$ cat src/rtl/fetch_sequencer.sv
// Instruction fetch sequencer: a PC plus a 2-entry {pc, instruction} buffer in front of decode,
// with redirect flush and an IDLE/RUN/HOLD control FSM.
module fetch_sequencer #(
  parameter logic [31:0] RESET_PC = 32'h0000_0000
) (
  input  logic        clk,
  input  logic        reset,
  input  logic        enable,
  output logic [31:0] imem_address,
  input  logic [31:0] imem_instruction,
  input  logic        redirect_valid,
  input  logic [31:0] redirect_target,
  output logic        if_valid,
  input  logic        if_ready,
  output logic [31:0] if_instruction,
  output logic [31:0] if_pc
);

  typedef enum logic [1:0] {IDLE, RUN, HOLD} state_t;

  typedef struct packed {
    logic [31:0] pc;
    logic [31:0] instr;
  } entry_t;

  entry_t      fifo [2];
  logic        head;
  logic [1:0]  count;
  logic [1:0]  count_next;
  logic [31:0] pc;
  state_t      state;
  logic        pop;
  logic        push;
  logic        tail;

  assign imem_address   = pc;
  assign if_valid       = (count != 2'd0) & ~redirect_valid;
  assign if_pc          = (count != 2'd0) ? fifo[head].pc    : 32'h0;
  assign if_instruction = (count != 2'd0) ? fifo[head].instr : 32'h0;

  assign pop  = if_valid & if_ready;
  assign push = (state != IDLE) & enable & ~redirect_valid & ((count != 2'd2) | pop);
  // With two slots the tail is head+count mod 2; when full, push only happens alongside
  // a pop, so overwriting the departing head slot is exactly the new tail.
  assign tail = head ^ count[0];

  always_comb begin
    count_next = count;
    if (push & ~pop)      count_next = count + 2'd1;
    else if (pop & ~push) count_next = count - 2'd1;
  end

  always_ff @(posedge clk or posedge reset) begin
    if (reset) begin
      pc    <= RESET_PC;
      count <= 2'd0;
      head  <= 1'b0;
      state <= IDLE;
    end else if (redirect_valid) begin
      pc    <= {redirect_target[31:2], 2'b00};
      count <= 2'd0;
      head  <= 1'b0;
      state <= enable ? RUN : IDLE;
    end else begin
      count <= count_next;
      if (pop)  head <= ~head;
      if (push) pc   <= pc + 32'd4;
      if (!enable) state <= IDLE;
      else begin
        case (state)
          IDLE:    state <= RUN;
          RUN:     state <= (count_next == 2'd2) ? HOLD : RUN;
          HOLD:    state <= (pop & ~push) ? RUN : HOLD;
          default: state <= IDLE;
        endcase
      end
    end
  end

  // Storage needs no reset: outputs are masked while the buffer is empty.
  always_ff @(posedge clk) begin
    if (push) fifo[tail] <= '{pc: pc, instr: imem_instruction};
  end

endmodule

$ cat config.mk
export PLATFORM = ihp-sg13g2
export DESIGN_NAME = fetch_sequencer
export DESIGN_NICKNAME = d
export VERILOG_FILES = /design/src/rtl/fetch_sequencer.sv
export SDC_FILE = /design/constraint.sdc
export NUM_CORES = 1
export LEC_CHECK = 0
export BUFFER_PORTS_ARGS = -buffer_cell sg13g2_buf_4
export CORE_MARGIN = 24
export CORE_UTILIZATION = 62
export CTS_BUF_LIST = sg13g2_buf_8
export DETAILED_ROUTE_END_ITERATION = 6
export PLACE_DENSITY_LB_ADDON = 0.3
export SYNTH_ARGS = -nofsm -noshare
export SYNTH_HDL_FRONTEND = slang
export SYNTH_SLANG_ARGS = --single-unit
$ cat constraint.sdc
create_clock -name clk -period 3.7 [get_ports clk]
set_input_delay 0.74 -clock clk [delete_from_list [all_inputs] [get_ports clk]]
set_output_delay 0.74 -clock clk [all_outputs]
set_load 0.01 [all_outputs]
==> reports/results.tsv, run 1 <==
stage	metric	value	unit
final_layout	Synth-to-Final Area Change	26.5	%
floorplan	Die Width	203	um
critical_path	CP startpoint kind	register	
timing	Final period util	62.6	%
cts	TritonCTS buffer count	49	
flow_run	Max Cap Viol	0	
synth	top post-synthesis cells by area	dfrbpq_1 52%, mux2_1 14%, nand2_1 5.1%	
critical_path	CP max stage cell	dfrbpq_1	
pwr	leakage	437	nW
timing	max-fanout violation count	1	
final_layout	Reg area	0.00779	mm2
pwr	Worst VDD drop	2890	uV
placed_design	Inst Count DP	1090	
min_path	Hold Crit Class	reg -> reg	
cts	Sink Count	159	
cts	clock transition at the registers of the reported paths	20	ps
pwr	total chip power	5.12	mW
floorplan	die area	0.0413	mm2
global_route	gr usage total	9.75	%
run_status	failing checks	fanout limit	
placed_design	count of input and output buffers	159	
drt	Via density	5.70	
timing	relative slew slack	83.0	%
final_layout	fin cells	1140	
critical_path	required time worst endpoint	2960	ps
timing	minimum clock period after layout	2320	ps
placed_design	hpwl dp	23700	um
synth	Distinct cells, synth	37	
cts	CTS tree	built	
floorplan	FP Rows	40	
final_layout	antenna cells	0	
critical_path	Critical Path, Cell by Cell	nor2_1, buf_1, buf_1, buf_1, a21oi_1, buf_4	
floorplan	Die H	203	um
synth	Post-synth top flop	dfrbpq_1	
critical_path	CP top delay family	buffers and inverters	
cts	post-cts resize count	0	
pwr	Power Dens Cells	270	mW/mm2
critical_path	WP data arrival	1580	ps
drt	final WL	30300	um
final_layout	footprint of the multi-input gates	0.00607	mm2
critical_path	critical path's largest stage delay	250	ps
synth	Syn Area/Cell	18.7	um2
global_route	GRT overflow	0	
timing	final hold vios	0	
drt	router iterations before antenna repair	4	
timing	Setup violations, final	0	
synth	sequential element share of the synthesized area	52.1	%
synth	Synth top area share	52.1	%
drt	DR vias	6503	
critical_path	most frequent CP cell	buf_1	
cts	postcts setup bufs	0	
synth	#FFs+latches synth	159	
timing	clock skew	6.79	ps
final_layout	Final #Nets	1210	
placed_design	Setup WS pre-CTS	1160	ps
floorplan	Core ar.	0.0234	mm2
final_layout	share of cells above drive strength 1	19.0	%
timing	Max Freq	432	MHz
synth	leading area contributor after synthesis	dfrbpq_1	
critical_path	WP buf/inv	4	
timing	Tightest Pin Transition	426	ps
drt	drt initial violations	416	
cts	clock buffer depth	3	
floorplan	Initial Util	63.8	%
timing	Setup WS post-layout	1380	ps
floorplan	Tapcells	0	
floorplan	I/O pins	166	
synth	Yosys Warn Count	1	
global_route	initial antenna violation count	0	
global_route	first-pass GRT wire length	46600	um
critical_path	worst-path fanout max	8	
placed_design	RePlAce Congestion	0.543	
drt	Wirelength per Cell	26.6	um
global_route	largest net degree at the start of global routing	17	
cts	Root Buffer	buf_8	
synth	Syn Inst Count	799	
synth	Mapped Area	0.0150	mm2
timing	Slew Limit Fails	0	
cts	CTS hold repair buffers	0	
critical_path	CP endpoint kind	output pin	
drt	Routed Antenna Nets	0	
critical_path	WS Path Type	reg -> out	
final_layout	fillers	902	
cts	H-tree depth reported by CTS	5	
timing	TNS Setup	0	ps
run_status	status	finished, violations left	
global_route	vias in the first global route	6578	
drt	DRC	0	
cts	Worst-Skew Late Latency	300	ps
timing	RSZ-0062 raised after global routing	false	
[per-layer routing]
layer,wire [um],global-route usage [%],up-vias
Metal3,13200,14.9,168
Metal1,-,-,3420
Metal4,772,0,0
Metal5,0,0,-
Metal2,16300,25.2,2915
[through the flow]
| step | utilization, % | hold WS (ps) | cell area [um2] |
|---|---|---|---|
| finish | 80.7 | 283 | 18900 |
| global route | 80.7 | 295 | 18900 |
| CTS | 80.7 | 283 | 18900 |
| detailed placement | 75.8 | 276 | 17800 |
| global placement | 75.8 | 272 | 17800 |
| floorplan | - | 263 | 15900 |
[cells in the mapped netlist, types with 8 or more instances]
cell type  number
inv_1          14
nor2b_1        12
nand3_1        30
buf_1          35
a22oi_1        12
buf_2          10
buf_8          12
nand2_1       106
a21o_1          8
nand2b_1       79
dfrbpq_1      159
a21oi_1        70
nand4_1        18
o21ai_1        33
nor2_1         12
mux2_1        118
buf_4          14
[registers in the layout (all words and copies together) (netlist names)]
signal,flops
imem_address,30
head,1
state,2
count,2
fifo,124
[worst register-to-register path, stage delays in order (launching register included)]
cell and delay (ps):
dfrbpq_1 170, buf_1 140, nor2b_2 140, a221oi_1 380
nand2b_1 360, buf_1 230, buf_1 190, buf_1 200
mux2_1 180
[path summary, 6_finish.rpt]
kind | to | depth (start not counted) | from | slack (ps)
worst max-delay path | if_instruction[26] | 6 | count[0] | 1380
worst min-delay path | fifo[1][39] | 2 | fifo[1][39] | 280
worst max register to register | fifo[1][56] | 8 | count[1] | 1590
worst min register to register | fifo[1][39] | 2 | fifo[1][39] | 280
max in group asynchronous | imem_address[26] | 4 | reset | 2450
min in group asynchronous | head | 2 | reset | 770
[cell usage in the layout, fill, tap and decap left out, types with 30 or more instances in the layout]
master,netlist,layout
nand2b_1,79,79
nand3_1,30,30
dfrbpq_1,159,159
buf_1,35,81
buf_8,12,49
a21oi_1,70,70
nand2_1,106,106
o21ai_1,33,33
mux2_1,118,118
buf_4,14,159
tiehi,1,124
[cell type report]
cell class | count | area share (%)
tie cells | 128 | 4.91
clock buffers | 49 | 6.11
repair buffers | 240 | 15.3
multi-input cells | 549 | 32.1
flip-flops and latches | 159 | 41.2
clock inverters | 1 | 0.0288
inverters | 14 | 0.403
[kinds of logic (layout without fill, tap and decap cells)]
logic type,count (synthesis),after routing,synth area share [%]
xor gates and xnor gates,4,4,0.388
other,2,128,0.0970
buffers and inverters,89,304,7.28
AOI/OAI and AO/OA,126,126,8.09
DFF,159,159,52.1
and+or+nand+nor,301,301,17.8
muxes,118,118,14.3
[power breakdown]
group | internal [mW] | total [mW] | switching, mW
clock | 0.968 | 1.48 | 0.513
sequential | 2.87 | 3.04 | 0.169
combinational | 0.351 | 0.594 | 0.243
Note: power is estimated with default switching activity, not from simulation.
==> inputs of run 2 (changes only) <==
--- a/config.mk
+++ b/config.mk
@@ -7,7 +7,7 @@
 export LEC_CHECK = 0
 export BUFFER_PORTS_ARGS = -buffer_cell sg13g2_buf_4
 export CORE_MARGIN = 24
-export CORE_UTILIZATION = 62
+export CORE_UTILIZATION = 57
 export CTS_BUF_LIST = sg13g2_buf_8
 export DETAILED_ROUTE_END_ITERATION = 6
 export PLACE_DENSITY_LB_ADDON = 0.3
==> constraint.sdc (replaced) <==
create_clock -name clk -period 2.3 [get_ports clk]
set_input_delay 0.46 -clock clk [delete_from_list [all_inputs] [get_ports clk]]
set_output_delay 0.46 -clock clk [all_outputs]
set_load 0.01 [all_outputs]
==> reports/results.tsv, run 2 (synthesis gave the netlist of run 1 again) <==
stage	metric	value	unit	change
cts	CTS hold repair buffers	0		unchanged
global_route	GRT overflow	0		unchanged
global_route	first-pass GRT wire length	46500	um	was 46600 um
pwr	clock power share	28.9	%	was 29.0%
timing	Final period util	89.5	%	
drt	DRC	0		unchanged
timing	Setup violations, final	0		unchanged
drt	drt initial violations	295		was 416
pwr	Logic pwr share	11.5	%	was 11.6%
final_layout	Reg with most FFs	fifo		unchanged
run_status	status	finished, violations left		unchanged
min_path	Hold Crit Class	reg -> reg		unchanged
cts	Root Buffer	buf_8		unchanged
pwr	Int Pwr	6.75	mW	was 4.19 mW
final_layout	Largest register FFs	124		unchanged
critical_path	required time worst endpoint	1840	ps	was 2960 ps
final_layout	fin cells	1151		was 1140
timing	TNS Setup	0	ps	unchanged
cts	clock buffer depth	3		unchanged
critical_path	worst-path fanout max	8		unchanged
final_layout	share of cells above drive strength 1	19.6	%	was 19.0%
final_layout	Synth-to-Final Area Change	27.3	%	was 26.5%
timing	Max Freq	486	MHz	
timing	Slew Limit Fails	0		unchanged
global_route	vias in the first global route	6778		was 6578
critical_path	WS Path Type	reg -> out		unchanged
floorplan	Tapcells	0		unchanged
pwr	Net Sw Power	1.46	mW	was 0.925 mW
drt	Via density	5.56		was 5.70
floorplan	I/O pins	166		unchanged
final_layout	leading cell types in the layout, fill and taps excluded	163 x buf_4, 159 x dfrbpq_1, 124 x tiehi, 118 x mux2_1, 106 x nand2_1		was 159 x dfrbpq_1, 159 x buf_4, 124 x tiehi, 118 x mux2_1, 106 x nand2_1
floorplan	FP Rows	42		was 40
drt	DR vias	6403		was 6503
critical_path	CP startpoint kind	register		unchanged
critical_path	WP data arrival	1600	ps	was 1580 ps
floorplan	Initial Util	58.3	%	was 63.8%
timing	minimum clock period after layout	2060	ps	
cts	Worst-Skew Late Latency	310	ps	was 300 ps
min_path	hold_sp	fifo[0][39]		was fifo[1][39]
cts	postcts setup bufs	0		unchanged
timing	Tightest Pin Transition	476	ps	was 426 ps
cts	CTS tree	built		unchanged
final_layout	fillers	1088		was 902
pwr	Net Sw Frac	17.8	%	was 18.1%
final_layout	commonest non-fill, non-tap cell in the layout	buf_4		
critical_path	Worst Setup SP	count[0]		unchanged
drt	Routed Antenna Nets	0		unchanged
run_status	failing checks	fanout limit		unchanged
drt	final WL	29900	um	was 30300 um
cts	Sink Count	159		unchanged
critical_path	FF-to-FF Start	count[1]		unchanged
drt	Metal4 routed WL	528	um	was 772 um
drt	DRT Metal2 WL	15600	um	was 16300 um
cts	post-cts resize count	0		unchanged
timing	clock skew	5.47	ps	was 6.79 ps
drt	Wirelength per Cell	25.9	um	was 26.6 um
drt	Metal3 wire length	13700	um	was 13200 um
global_route	gr usage total	9.06	%	was 9.75%
flow_run	Max Cap Viol	0		unchanged
floorplan	die area	0.0441	mm2	was 0.0413 mm2
timing	relative slew slack	81.0	%	was 83.0%
timing	RSZ-0062 raised after global routing	false		unchanged
timing	max-fanout violation count	1		unchanged
floorplan	Die Width	210	um	was 203 um
final_layout	final core utilization	74.2	%	was 80.7%
pwr	Power Dens Cells	431	mW/mm2	was 270 mW/mm2
placed_design	RePlAce Congestion	0.536		was 0.543
placed_design	Inst Count DP	1101		was 1090
cts	H-tree depth reported by CTS	5		unchanged
critical_path	CP endpoint kind	output pin		unchanged
cts	TritonCTS buffer count	49		unchanged
pwr	Worst VDD drop	7230	uV	was 2890 uV
timing	Setup WS post-layout	241	ps	was 1380 ps
cts	clock transition at the registers of the reported paths	20	ps	about the same
pwr	sequential share of power	59.6	%	was 59.4%
global_route	initial antenna violation count	0		unchanged
placed_design	hpwl dp	23600	um	was 23700 um
placed_design	count of input and output buffers	159		unchanged
floorplan	Die H	210	um	was 203 um
timing	final hold vios	0		unchanged
placed_design	Setup WS pre-CTS	353	ps	was 1160 ps
drt	router iterations before antenna repair	5		was 4
floorplan	Core ar.	0.0257	mm2	was 0.0234 mm2
pwr	leakage	566	nW	was 437 nW
global_route	largest net degree at the start of global routing	17		unchanged
final_layout	Final #Nets	1221		was 1210
final_layout	antenna cells	0		unchanged
## run 2: area by class of cell
class	count	area (um2)	area share, %
sequential	159	7790	40.9
multi-input combinational	549	6070	31.9
timing repair buffer	251	3030	15.9
clock buffer	49	1160	6.07
tie	128	929	4.88
inverter	14	76.2	0.400
clock inverter	1	5.44	0.0286
## run 2: routing by layer
metal / track usage (%) / share of wire, % / vias up
Metal1: - / - / 3445
Metal2: 21.9 / 52 / 2852
Metal3: 15.0 / 46 / 106
Metal4: 0 / 1.8 / 0
Metal5: 0 / 0 / -
## run 2: critical path, cell delays in order, from the launching register on
cell and delay (ps):
dfrbpq_1 250, nor2_1 410, buf_1 260, buf_1 200
a21oi_1 70, buf_4 90
## run 2: final timing paths
kind	endpoint	slack, ps	cells past startpoint
setup / recovery	if_instruction[4]	240	5
hold / removal	fifo[0][39]	280	2
setup reg to reg	imem_address[3]	630	9
hold reg to reg	fifo[0][39]	280	2
max in group asynchronous	imem_address[28]	1210	4
min in group asynchronous	count[0]	550	2
## run 2: through the flow
stage          total power, mW  cell area [um2]  hold WS, ps
3_5_place_dp              5.87            17900          277
2_1_floorplan             5.50            15900          263
4_1_cts                   8.25            19100          284
5_1_grt                   8.51            19100          286
3_3_place_gp              5.82            17900          272
6_report                  8.21            19100          281
## run 2: power groups by stage
stage                     logic [mW]  clock network (mW)  registers, mW
after floorplan                0.681                   0           4.82
after global placement         0.915                   0           4.90
after detailed placement       0.943                   0           4.93
after CTS                      0.952                2.40           4.90
after global routing            1.05                2.52           4.94
final                          0.948                2.37           4.89
